### config.mk
export PLATFORM = asap7
export DESIGN_NAME = alu_mc
export DESIGN_NICKNAME = d
export VERILOG_FILES = /design/src/rtl/alu_mc_pkg.sv /design/src/rtl/alu_mc_mul_iter.sv /design/src/rtl/alu_mc.sv
export SDC_FILE = /design/constraint.sdc
export NUM_CORES = 1
export LEC_CHECK = 0
export ABC_AREA = 1
export BUFFER_PORTS_ARGS = -buffer_cell BUFx2_ASAP7_75t_R
export CAP_MARGIN = 20
export CORE_UTILIZATION = 45
export CORNER = TC
export DETAILED_ROUTE_END_ITERATION = 6
export PLACE_DENSITY = 0.64
export REMOVE_ABC_BUFFERS = 1
export SYNTH_ARGS = -nofsm -noshare
export SYNTH_HDL_FRONTEND = slang
export SYNTH_SLANG_ARGS = --single-unit
### constraint.sdc
# times in ps, capacitances in fF
create_clock -name CLK -period 1001 [get_ports CLK]
set_input_delay 200.2 -clock CLK [delete_from_list [all_inputs] [get_ports CLK]]
set_output_delay 200.2 -clock CLK [all_outputs]
set_load 1 [all_outputs]
### src/rtl/alu_mc_pkg.sv
// Shared types for the multi-cycle ALU: opcode encoding and the controller state.
package alu_mc_pkg;

    typedef enum logic [3:0] {
        ALU_SLL   = 4'b0000,
        ALU_SRL   = 4'b0001,
        ALU_ADD   = 4'b0010,
        ALU_SUB   = 4'b0011,
        ALU_AND   = 4'b0100,
        ALU_OR    = 4'b0101,
        ALU_XOR   = 4'b0110,
        ALU_NOR   = 4'b0111,
        ALU_SLT   = 4'b1010,
        ALU_SLTU  = 4'b1011,
        ALU_MULLO = 4'b1100,
        ALU_MULHI = 4'b1101
    } aluop_t;

    typedef enum logic {
        IDLE = 1'b0,
        MUL  = 1'b1
    } alu_state_t;

endpackage

### src/rtl/alu_mc_mul_iter.sv
// Radix-2 shift-add unsigned multiplier; one partial-product step per cycle, WIDTH steps.
module alu_mc_mul_iter #(
    parameter int WIDTH = 32
) (
    input  logic                 clk,
    input  logic                 rst,
    input  logic                 start,
    input  logic [WIDTH-1:0]     a,
    input  logic [WIDTH-1:0]     b,
    output logic                 done,
    output logic [2*WIDTH-1:0]   prod
);
    localparam int CW = $clog2(WIDTH);

    logic [WIDTH-1:0]   mcand;
    logic [2*WIDTH-1:0] p;
    logic [CW-1:0]      count;
    logic               busy;
    logic [WIDTH:0]     upper;

    // prod is the value after the current step, so the last step can be captured directly.
    assign upper = {1'b0, p[2*WIDTH-1:WIDTH]} + (p[0] ? {1'b0, mcand} : '0);
    assign prod  = {upper, p[WIDTH-1:1]};
    assign done  = busy && (count == CW'(WIDTH - 1));

    always_ff @(posedge clk or posedge rst) begin
        if (rst) begin
            mcand <= '0;
            p     <= '0;
            count <= '0;
            busy  <= 1'b0;
        end else if (start) begin
            mcand <= a;
            p     <= {{WIDTH{1'b0}}, b};
            count <= '0;
            busy  <= 1'b1;
        end else if (busy) begin
            p     <= prod;
            count <= count + CW'(1);
            if (done) busy <= 1'b0;
        end
    end

endmodule

### src/rtl/alu_mc.sv
// Multi-cycle ALU with valid/ready request and result ports.
// Define ALU_MUL_EN to build the iterative MULLO/MULHI ops.
module alu_mc
    import alu_mc_pkg::*;
#(
    parameter int WIDTH   = 32,
    parameter int SHAMT_W = 5
) (
    input  logic             CLK,
    input  logic             RST,
    input  logic             in_valid,
    output logic             in_ready,
    input  logic [WIDTH-1:0] portA,
    input  logic [WIDTH-1:0] portB,
    input  logic [3:0]       aluop,
    output logic             out_valid,
    input  logic             out_ready,
    output logic [WIDTH-1:0] result,
    output logic             neg,
    output logic             zero,
    output logic             ovf,
    output logic             illegal,
    output alu_state_t       dbg_state
);
    // Handshake: a transfer happens on a rising edge where valid && ready; the
    // requester holds its request while ready is low, and result/flags stay stable
    // while out_valid && !out_ready.
    logic             accept;
    logic [WIDTH-1:0] sum, diff, d_result;
    logic             d_ovf, d_illegal;

    assign sum    = portA + portB;
    assign diff   = portA - portB;
    assign accept = in_valid && in_ready;

`ifdef ALU_MUL_EN
    alu_state_t         state;
    logic               is_mul, mul_hi, mul_done;
    logic [2*WIDTH-1:0] mul_prod;
    logic [WIDTH-1:0]   mul_half;

    alu_mc_mul_iter #(.WIDTH(WIDTH)) u_mul (
        .clk   (CLK),
        .rst   (RST),
        .start (accept && is_mul),
        .a     (portA),
        .b     (portB),
        .done  (mul_done),
        .prod  (mul_prod)
    );

    assign mul_half  = mul_hi ? mul_prod[2*WIDTH-1:WIDTH] : mul_prod[WIDTH-1:0];
    assign in_ready  = (state == IDLE) && (!out_valid || out_ready);
    assign dbg_state = state;
`else
    assign in_ready  = !out_valid || out_ready;
    assign dbg_state = IDLE;
`endif

    always_comb begin
        d_result  = '0;
        d_ovf     = 1'b0;
        d_illegal = 1'b0;
`ifdef ALU_MUL_EN
        is_mul    = 1'b0;
`endif
        case (aluop)
            ALU_SLL:  d_result = portA << portB[SHAMT_W-1:0];
            ALU_SRL:  d_result = portA >> portB[SHAMT_W-1:0];
            ALU_ADD: begin
                d_result = sum;
                d_ovf    = (portA[WIDTH-1] == portB[WIDTH-1]) && (sum[WIDTH-1] != portA[WIDTH-1]);
            end
            ALU_SUB: begin
                d_result = diff;
                d_ovf    = (portA[WIDTH-1] != portB[WIDTH-1]) && (diff[WIDTH-1] != portA[WIDTH-1]);
            end
            ALU_AND:  d_result = portA & portB;
            ALU_OR:   d_result = portA | portB;
            ALU_XOR:  d_result = portA ^ portB;
            ALU_NOR:  d_result = ~(portA | portB);
            ALU_SLT:  d_result = WIDTH'($signed(portA) < $signed(portB));
            ALU_SLTU: d_result = WIDTH'(portA < portB);
`ifdef ALU_MUL_EN
            ALU_MULLO, ALU_MULHI: is_mul = 1'b1;
`endif
            default:  d_illegal = 1'b1;
        endcase
    end

    always_ff @(posedge CLK or posedge RST) begin
        if (RST) begin
            out_valid <= 1'b0;
            result    <= '0;
            neg       <= 1'b0;
            zero      <= 1'b0;
            ovf       <= 1'b0;
            illegal   <= 1'b0;
`ifdef ALU_MUL_EN
            state     <= IDLE;
            mul_hi    <= 1'b0;
`endif
        end else begin
            if (out_valid && out_ready) out_valid <= 1'b0;
            if (accept) begin
`ifdef ALU_MUL_EN
                if (is_mul) begin
                    state  <= MUL;
                    mul_hi <= aluop[0];
                end else
`endif
                begin
                    out_valid <= 1'b1;
                    result    <= d_result;
                    neg       <= d_result[WIDTH-1];
                    zero      <= (d_result == '0);
                    ovf       <= d_ovf;
                    illegal   <= d_illegal;
                end
            end
`ifdef ALU_MUL_EN
            // The multiplier's final step lands in the output register on the same edge.
            if ((state == MUL) && mul_done) begin
                state     <= IDLE;
                out_valid <= 1'b1;
                result    <= mul_half;
                neg       <= mul_half[WIDTH-1];
                zero      <= (mul_half == '0);
                ovf       <= 1'b0;
                illegal   <= 1'b0;
            end
`endif
        end
    end

endmodule

; Word level (Yosys, flattened, before mapping)
; Cells that the tools add are included.
[word_totals]
reg_bits = 37
inputBits = 72
[classes]
n_addsub = 2
magnitude_cmp = 2
eq_ne = 13
shifts = 2
n_mux = 5
bitwise_logic = 4
n_reduce_logical = 10
[ops]
columns = cell, count
row1 = $pmux 32 s10, 1
row2 = $lt 32x32->1, 2
row3 = $add 32x32->32, 1
row4 = $and 32x32->32, 1
row5 = $logic_not 32->1, 1
row6 = $not 32->32, 1
row7 = $or 32x32->32, 1
row8 = $shl 32x5->32, 1
row9 = $shr 32x5->32, 1
row10 = $sub 32x32->32, 1
row11 = $xor 32x32->32, 1
row12 = $eq 4x3->1 const B, 4
row13 = $reduce_or 10->1, 1
row14 = $eq 4x2->1 const B, 2
row15 = $eq 4x4->1 const B, 2
row16 = $eq 4x1->1 const B, 1
row17 = $logic_and 1x1->1, 4
row18 = $logic_not 4->1, 1
row19 = $mux 1, 3
row20 = $ne 1x1->1, 3
row21 = $pmux 1 s2, 1
row22 = $reduce_bool 2->1, 1
row23 = $eq 1x1->1, 1
row24 = $logic_not 1->1, 1
row25 = $logic_or 1x1->1, 1

; Longest topological paths before layout
; Gate-level depths: netlist of run 1.
[depth]
depth_word = 4
mapped_depth = 19
mapped_depth_nobuf = 19

; Worst setup path after synthesis of run 1
; Ideal clock, no wire load.
[synth_path]
path_kind = input port to flip-flop
from = in portB[0]
to = reg zero
arrival_time_ps = 543.2
required_ps = 978.1
slack_ps = 434.9
cell_stages = 17
path_buffers = 1
path_cell_list = BUFx3 NAND2x1 INVx1 FAx1 INVx1 NAND2x1 AOI21x1 AOI21x1 OAI21x1 NAND2x1 AO21x1 AOI21x1 NOR2x1 NAND2x1 NOR3x1 NAND2x1 OAI21x1
[synth_between]
elab_chain_cells = 4
word_cells_on_any_way = 12
cone_classes = add/sub: 2 / order compare: 2 / shift: 2 / mux: 1 / bitwise: 4 / reduce/logical: 1
[synth_lines]
columns = item, line
row1 = from (decl), alu_mc.sv:14  ; input logic [WIDTH-1:0] portB,
row2 = "parallel branches: the longest is 2 deep, another holds $sub 32x32->32", n/a
row3 = $pmux 32 s10 *, alu_mc.sv:67  ; case (aluop)
row4 = $logic_not 32->1 *, alu_mc.sv:116  ; zero <= (d_result == '0);
row5 = to (signal assigned), alu_mc.sv:116
row6 = to (decl), alu_mc.sv:20  ; output logic zero,
; Every way passes the cells marked *.
; A chain may end at the register's enable or synchronous reset.

; Worst setup path in the final report of run 1
[layout_path]
from = in portB[1]
to = reg zero
; Same word-level chain as after synthesis.

==> impl_results.md, run 1 <==
- Detail Placement HPWL: 5.42 mm
- Share of cells above drive strength 1: 0.168
- Setup Buffers After CTS: 0
- Maximum VDD drop: 0.00126 V
- First-pass GRT wire length: 9.20 mm
- Synth warn: 1
- Number of antenna-violating nets in the routed design: 0
- Post-DR vias/cell: 7.98
- Post-Syn Area: 208 um^2
- Die H: 23.5 um
- Max Fanout on Critical Path: 50
- DR vias: 18200
- Top cell type's share of synthesized area: 0.148
- Cells after synthesis: 2063
- Top FF cell, synth: DFFASRHQNx1
- M4 routed WL: 723 um
- Outcome: completed
- CP Cell Sequence: BUFx3, INVx3, BUFx3, AOI21x1, NOR2x1, NOR2x1, OAI21x1, OAI21x1, NOR2x1, NAND2x1, NOR2x1, NAND2x1, NOR2x1, NAND3x1, NOR3x1, NAND2x1, OAI21x1
- Max Slew Vio Count: 0
- Sw Ratio: 0.557
- M3 WL: 3.15 mm
- Final Cycle Share: 0.696
- Final clock skew: 1.70 ps
- Cell Rows: 79
- Post-route setup TNS: 0 ps
- Lkg Pwr: 155 nW
- WS Path Type: primary input to flip-flop
- Post_cts resized: 0
- WL/cell: 2.74 um
- Max_cap viols: 0
- CTS tree: built
- Slowest CP cell: INVx3
- Die X: 23.5 um
- Drt pass-1 iters: 5
- Critical Path Max Stage Delay: 107 ps
- Fin crit period: 697 ps
- Startpoint Class: primary input
- NetSw: 0.000186 W
- Final hold vios: 0
- IO buf count: 109
- IO Count: 111
- Measured slew at the worst slew-check pin: 249 ps
- Avg Cell Area, Syn: 0.101 um^2
- Final-report setup violation count: 0
- Total number of H-tree levels: 2
- Root buf cell: BUFx8
- Most used cell, CP: NOR2x1
- Number of global-route vias before repair: 16000
- Pwr Total: 0.000334 W
- # diodes: 0
- Post-DP Area: 214 um^2
- Initial drt markers: 306
- RSZ-0062 raised after global routing: no
- Die area: 553 um^2
- WP buf/inv: 3
- Syn-to-layout area delta: 3.46%
- DRT M2 WL: 2.21 mm
- Fmax: 1.44 GHz
- Worst setup EP type: flip-flop
- Clock buffer depth: 2
- HP Class: flip-flop to flip-flop
- Seq/Total Area, Yosys: 0.0655
- GP Congestion: 0.650
- Distinct cells, synth: 44
- Seq pwr share: 0.130
- Ys async rst share: 1.00
- # DRC: 0
- Clk pwr share: 0.111
- Main area contributors after synthesis: OAI21x1 15%, AOI21x1 15%, NAND2x1 14%
- Final Net Count: 2197
- Drt total wl: 6.25 mm
- Slew margin rel.: 0.222
- Post-synth top area cell: OAI21x1
- CP delay by family, top: buffers and inverters
- Power Dens Cells: 1550 mW/mm^2
- Yosys reg bits: 36
- Pint: 0.000148 W
- Largest net degree at the start of global routing: 63
- Worst Path Required: 1043 ps
- Initial Utilization: 0.455
- CP arrival: 738 ps
- Core area: 458 um^2
- Gate power share: 0.759
- Final Cell Area: 216 um^2
- Worst skew pair latency: 47 ps
- Total congestion overflow: 0
- # hold bufs at CTS: 0
- Count leader, synth: NAND2x1
- Total CTS buffers: 5
- Clock Sinks: 36
- Total GRT Usage: 0.133
- Synth top cells by count: 335 x NAND2x1, 291 x NOR2x1, 265 x OAI21x1, 262 x AOI21x1, 252 x INVx1
- Clk pin slew, worst setup/hold paths: 15 ps
[cells by family after synthesis]
| group | Yosys count | share of synthesized area |
|---|---|---|
| simple gates | 854 | 0.387 |
| flops | 36 | 0.0655 |
| compound gates | 745 | 0.405 |
| buf+inv | 374 | 0.103 |
| other cells | 2 | 0.000420 |
| fa+ha+maj | 10 | 0.00700 |
| xor+xnor | 42 | 0.0325 |
[power groups by stage]
stage	registers (W)	clock network [W]	logic [W]
6_report	0.0000434	0.0000372	0.000254
5_1_grt	0.0000438	0.0000396	0.000264
3_3_place_gp	0.0000442	0	0.000249
2_1_floorplan	0.0000438	0	0.000195
3_5_place_dp	0.0000442	0	0.000251
4_1_cts	0.0000435	0.0000378	0.000252
[placed cells by master, fill, tap and decap left out, types with 2 or more instances in the layout]
master       synthesis  layout
NAND2x1            335     335
NOR2x1             291     291
OAI21x1            265     265
AOI21x1            262     262
INVx1              252     251
AO21x1             129     129
BUFx2               58     108
AND2x2              71      71
NAND3x1             38      38
AND3x1              38      38
DFFASRHQNx1         36      36
TIEHIx1              1      36
OA21x2              35      35
XOR2x2              26      26
AOI22x1             20      20
NOR2x2              18      18
NOR3x1              18      18
BUFx3               24      16
OR2x2               15      15
OR3x1               15      15
XNOR2x2             13      13
INVx2               13      13
AOI211x1            12      12
NAND2x2             10      10
MAJx2                8       8
AO32x1               6       6
INVx3                3       5
OA211x2              5       5
BUFx8                0       5
OAI22x1              4       4
AND2x4               3       3
OA22x2               3       3
XOR2x1               2       2
AOI221x1             2       2
AO22x1               2       2
FAx1                 2       2
[worst register-to-register path, stage delays in order (launching register included)]
cell	delay, ps
DFFASRHQNx1	54
INVx1	15
NAND2x1	21
AND2x2	80
OAI21x1	48
NOR3x1	20
NAND3x1	14
NOR2x1	14
NAND2x1	18
NOR2x1	16
NAND2x1	11
NOR2x1	13
NAND3x1	14
NOR3x1	15
NAND2x1	13
OAI21x1	13
[registers in the layout (all words and copies together) (netlist names)]
register and count:
illegal 1, out_valid 1, ovf 1, result 32, zero 1
[routing by layer]
| layer | global-route usage | part of all wire | up-vias |
|---|---|---|---|
| M3 | 0.283 | 0.50 | 1193 |
| M6 | 0 | 0 | 0 |
| M2 | 0.314 | 0.35 | 10100 |
| M7 | 0 | 0 | - |
| M4 | 0.0226 | 0.12 | 128 |
| M1 | - | - | 6814 |
| M5 | 0.0232 | 0.027 | 0 |
[cell type report]
cell class                      instances  area (um^2)
Clock buffer                            7         1.15
Clock inverter                          1       0.0729
Fill cell                            2610          243
Inverter                              269         12.1
Multi-Input combinational cell       1651          173
Sequential cell                        36         13.6
Tap cell                              158         4.61
Tie cell                               37         1.62
Timing Repair Buffer                  123         9.20
[worst paths after layout]
check	start	to	slack, ps	depth (start not counted)
setup / recovery	portB[1]	zero	304	17
hold / removal	ovf	ovf	59	1
setup reg to reg	out_valid	zero	605	15
hold reg to reg	ovf	ovf	59	1
max in group asynchronous	RST	result[31]	781	3
min in group asynchronous	RST	result[2]	186	3
[through the flow]
step | hold slack, ps | worst slack, ps | instances | utilization
final | 58.8 | 304 | 2282 | 0.470
after global routing | 61.4 | 292 | 2282 | 0.470
after CTS | 59.8 | 327 | 2282 | 0.470
after detailed placement | 60.0 | 275 | 2274 | 0.468
after global placement | 59.4 | 285 | 2274 | 0.468
after floorplan | 56.4 | 281 | 1993 | -
Note: power is estimated with default switching activity, not from simulation.
==> run 2, diff against run 1 <==
- clock period: 1001 -> 661 ps (I/O delays scaled with it)
==> run 2 against run 1 <==
  * Count of clock-buffer cells in the layout grew 1
  * Sequential share of layout area shrank 0.051 points
  * Largest cell class unchanged
  * Critical endpoint unchanged
  * Setup slack lost 160 ps
  * Cell area grew 0.81%
  * Core utilization grew 0.38 points
  * Sequential power grew 51%
  * Routed wire length shrank 2.2%
  * Clock skew shrank 0.30 ps
==> impl_results.md, run 2 (synthesis results as in run 1) <==
- Total GRT Usage: 0.130
- Measured slew at the worst slew-check pin: 200 ps
- Number of global-route vias before repair: 15700
- Power Dens Cells: 2360 mW/mm^2
- CP arrival: 558 ps
- Maximum VDD drop: 0.00170 V
- HP Class: flip-flop to flip-flop
- Die area: 553 um^2
- IO buf count: 109
- Post_cts resized: 0
- Critical Path Max Stage Delay: 86 ps
- CP Cell Sequence: BUFx2, INVx1, NOR2x1, AND2x2, AOI22x1, NAND2x1, AOI21x1, NAND3x1, NOR2x1, NAND2x1, NOR2x1, NAND3x1, NOR3x1, NAND2x1, OAI21x1
- Max Fanout on Critical Path: 18
- Slowest CP cell: AND2x2
- Final Net Count: 2209
- WS Path Type: primary input to flip-flop
- Fmax: 1.93 GHz
- Max_cap viols: 0
- Worst Path Required: 701 ps
- Number of antenna-violating nets in the routed design: 0
- Total number of H-tree levels: 2
- Clock buffer depth: 2
- M3 WL: 3.03 mm
- DRT M2 WL: 2.19 mm
- Slew margin rel.: 0.374
- Root buf cell: BUFx8
- Syn-to-layout area delta: 4.30%
- RSZ-0062 raised after global routing: no
- Fin crit period: 518 ps
- Post-route setup TNS: 0 ps
- Max Slew Vio Count: 0
- M4 routed WL: 730 um
- WL/cell: 2.67 um
- CP delay by family, top: simple AND/OR/NAND/NOR gates
- Die X: 23.5 um
- Commonest cells after routing, fill and taps aside: 335 x NAND2x1, 291 x NOR2x1, 265 x OAI21x1, 262 x AOI21x1, 251 x INVx1
- Startpoint Class: primary input
- # DRC: 0
- Worst setup EP type: flip-flop
- Core area: 458 um^2
- Outcome: completed
- Cell Rows: 79
- CTS tree: built
- Initial drt markers: 352
- Clock Sinks: 36
- # hold bufs at CTS: 0
- Total CTS buffers: 5
- Initial Utilization: 0.455
- Commonest non-fill, non-tap cell in the layout: NAND2x1
- Final-report setup violation count: 0
- GP Congestion: 0.657
- Setup Buffers After CTS: 0
- Final hold vios: 0
- # diodes: 0
- Share of cells above drive strength 1: 0.172
- Lkg Pwr: 158 nW
- Final Util: 0.474
- WP buf/inv: 2
- Drt total wl: 6.12 mm
- Detail Placement HPWL: 5.33 mm
- Worst skew pair latency: 46 ps
- Clk pin slew, worst setup/hold paths: 15 ps
- Final Cycle Share: 0.783
- Drt pass-1 iters: 4
- Hold_ws: 60.7 ps
- DR vias: 18200
- Reg with most FFs: result
- Final clock skew: 1.40 ps
- Die H: 23.5 um
- Total congestion overflow: 0
- First-pass GRT wire length: 8.95 mm
- Post-DR vias/cell: 7.94
- IO Count: 111
- Largest net degree at the start of global routing: 64
- Largest register FFs: 32
## run 2: final cells by class
| type | instances | area (um^2) |
|---|---|---|
| clock buffer | 8 | 1.46 |
| multi-input combinational | 1651 | 173 |
| inverter | 269 | 12.1 |
| fill | 2600 | 241 |
| tie | 37 | 1.62 |
| timing repair buffer | 135 | 10.7 |
| tap | 158 | 4.61 |
| sequential | 36 | 13.6 |
## run 2: final timing paths
path                       cells after the start  startpoint  slack (ps)        end
min                                            1         ovf          61        ovf
max reg2reg                                   15   out_valid         307       zero
min reg2reg                                    1         ovf          61        ovf
max in group asynchronous                      3         RST         509  out_valid
max                                           15    aluop[2]         144       zero
min in group asynchronous                      3         RST         115  result[1]
## run 2: per-layer routing
metal | vias up | track usage | part of all wire
M6 | 0 | 0 | 0
M2 | 9940 | 0.316 | 0.36
M4 | 113 | 0.0171 | 0.12
M3 | 1322 | 0.269 | 0.49
M7 | - | 0 | 0
M5 | 0 | 0.0240 | 0.027
M1 | 6839 | - | -
## run 2: metrics by stage
stage	setup slack (ps)	std cells	cell area, um^2	power, W
floorplan	9.40	1993	201	0.000362
global placement	107	2286	216	0.000444
detailed placement	99.8	2286	216	0.000447
CTS	152	2294	217	0.000512
global route	131	2294	217	0.000533
finish	144	2294	217	0.000514
## run 2: where the power goes
part / internal, W / switching (W) / leakage (nW)
Clock: 0.0000434 / 0.0000212 / 2.05
Sequential: 0.0000612 / 0.00000449 / 5.80
Combinational: 0.000129 / 0.000254 / 150
## run 2: worst reg2reg max path, stage delays in order (launching register included)
cell,delay (ps)
DFFASRHQNx1,55
INVx1,19
NAND2x1,15
AND2x2,45
OAI21x1,28
NOR3x1,18
NAND3x1,22
NOR2x1,14
NAND2x1,21
NOR2x1,18
NAND2x1,16
NOR2x1,14
NAND3x1,20
NOR3x1,17
NAND2x1,16
OAI21x1,11
==> run 3, diff against run 2 <==
- clock period: 661 -> 494 ps (I/O delays scaled with it)
==> run 3 against run 2 <==
  * Clock power rose by 13%
  * Sequential cell count unchanged
  * Critical path depth up 1
  * Via count increased by 1.5%
  * Count of clock-buffer cells in the layout unchanged
  * Core utilization increased by 1.2 points
  * Die area did not move
==> impl_results.md, run 3 (synthesis results as in run 1) <==
- Outcome: completed
- CP delay by family, top: simple AND/OR/NAND/NOR gates
- Die area: 553 um^2
- Number of antenna-violating nets in the routed design: 0
- Reg with most FFs: result
- Maximum VDD drop: 0.00260 V
- CP startpoint: portB[0]
- GP Congestion: 0.669
- # hold bufs at CTS: 0
- Core area: 458 um^2
- R2r endpoint: zero
- Share of cells above drive strength 1: 0.192
- Total number of H-tree levels: 2
- Max Slew Vio Count: 0
- Startpoint Class: primary input
- Final Cell Area: 223 um^2
- Fmax: 2.20 GHz
- Post-DP Area: 221 um^2
- Root buf cell: BUFx8
- Final Net Count: 2260
- Commonest cells after routing, fill and taps aside: 335 x NAND2x1, 291 x NOR2x1, 265 x OAI21x1, 262 x AOI21x1, 251 x INVx1
- Max_cap viols: 0
- Detail Placement HPWL: 5.62 mm
- Power Dens Cells: 3100 mW/mm^2
- Hold Startpoint: ovf
- Drt pass-1 iters: 4
- Clock buffer depth: 2
- Slew margin rel.: 0.530
- WS Path Type: primary input to flip-flop
- Clk pin slew, worst setup/hold paths: 14 ps
- Worst Reg2Reg Path Length in Cells: 15
- Place WS: 2.27 ps
- Fin crit period: 455 ps
- Post-DR vias/cell: 7.88
- Total CTS buffers: 5
- CP endpoint: zero
- # DRC: 0
- Syn-to-layout area delta: 6.84%
- # diodes: 0
- Clock Sinks: 36
- Worst r2r src: out_valid
- Measured slew at the worst slew-check pin: 150 ps
- WP buf/inv: 3
- IO buf count: 109
- CP arrival: 496 ps
- Final-report setup violation count: 0
- Setup ws final: 39.3 ps
- Final Util: 0.486
- Post_cts resized: 0
- Final hold vios: 0
- Initial drt markers: 277
- First-pass GRT wire length: 9.32 mm
- Slowest CP cell: BUFx3
- Total congestion overflow: 0
- Worst setup EP type: flip-flop
- Most used cell, CP: NAND2x1
- Final Cycle Share: 0.920
- Largest net degree at the start of global routing: 63
- RSZ-0062 raised after global routing: no
- Lkg Pwr: 166 nW
- Drt total wl: 6.41 mm
- Die X: 23.5 um
- Commonest non-fill, non-tap cell in the layout: NAND2x1
- Number of global-route vias before repair: 16000
- Setup slack, reg-to-reg: 160 ps
- CP Cell Sequence: BUFx2, INVx1, BUFx3, NAND2x1, AOI21x1, OAI21x1, AOI21x1, AOI211x1, NAND2x1, NOR2x1, OAI21x1, NOR2x1, NAND2x1, NOR3x1, NAND2x1, OAI21x1
- Total GRT Usage: 0.136
- Fillers: 2618
- WL/cell: 2.74 um
- Worst Path Required: 535 ps
- Pwr Total: 0.000691 W
- Setup Buffers After CTS: 0
- Largest register FFs: 32
- CTS tree: built
- Initial Utilization: 0.455
- Max Fanout on Critical Path: 17
- WP depth: 16
- Worst skew pair latency: 46 ps
- Die H: 23.5 um
- IO Count: 111
- Cell Rows: 79
- Final clock skew: 1.45 ps
- HP Class: flip-flop to flip-flop
- DR vias: 18500
- Critical Path Max Stage Delay: 43 ps
## run 3: changes by cell type in the layout (fill, tap and decap cells not counted)
cell / before / now
BUFx3: 21 / 60
BUFx6f: 6 / 15
BUFx2: 107 / 109
BUFx24: 0 / 1
## run 3: per-stage QoR
stage | TNS, ps | hold WS (ps) | instances
after global routing | 0 | 63.3 | 2345
after floorplan | -1106 | 56.4 | 1993
after CTS | 0 | 60.9 | 2345
after global placement | 0 | 61.6 | 2337
after detailed placement | 0 | 61.1 | 2337
final | 0 | 60.6 | 2345
## run 3: how the worst min path moves through the flow
stage          endpoint  cells past startpoint  slack [ps]
2_1_floorplan       ovf                      1          56
3_3_place_gp        ovf                      1          62
3_5_place_dp        ovf                      1          61
4_1_cts             ovf                      1          61
5_1_grt             ovf                      1          63
6_report            ovf                      1          61
## run 3: final cells by class
type | instances | area (um^2) | area share
sequential | 36 | 13.6 | 0.0613
inverter | 269 | 12.1 | 0.0545
tap | 158 | 4.61 | 0.0207
timing repair buffer | 186 | 16.3 | 0.0731
tie | 37 | 1.62 | 0.00727
clock buffer | 8 | 1.20 | 0.00537
multi-input combinational | 1651 | 173 | 0.778
## run 3: per-layer routing
metal	routed length, um	track usage	vias up
M1	-	-	6941
M2	2260	0.320	10100
M3	3220	0.287	1305
M4	780	0.0257	111
M5	153	0.0215	0
M6	0	0	0
M7	0	0	-
## run 3: power by group
part	internal, W	leakage, nW	total, W	switching (W)
sequential	0.0000819	5.80	0.0000880	0.00000608
clock	0.0000451	1.57	0.0000730	0.0000279
combinational	0.000183	158	0.000530	0.000346
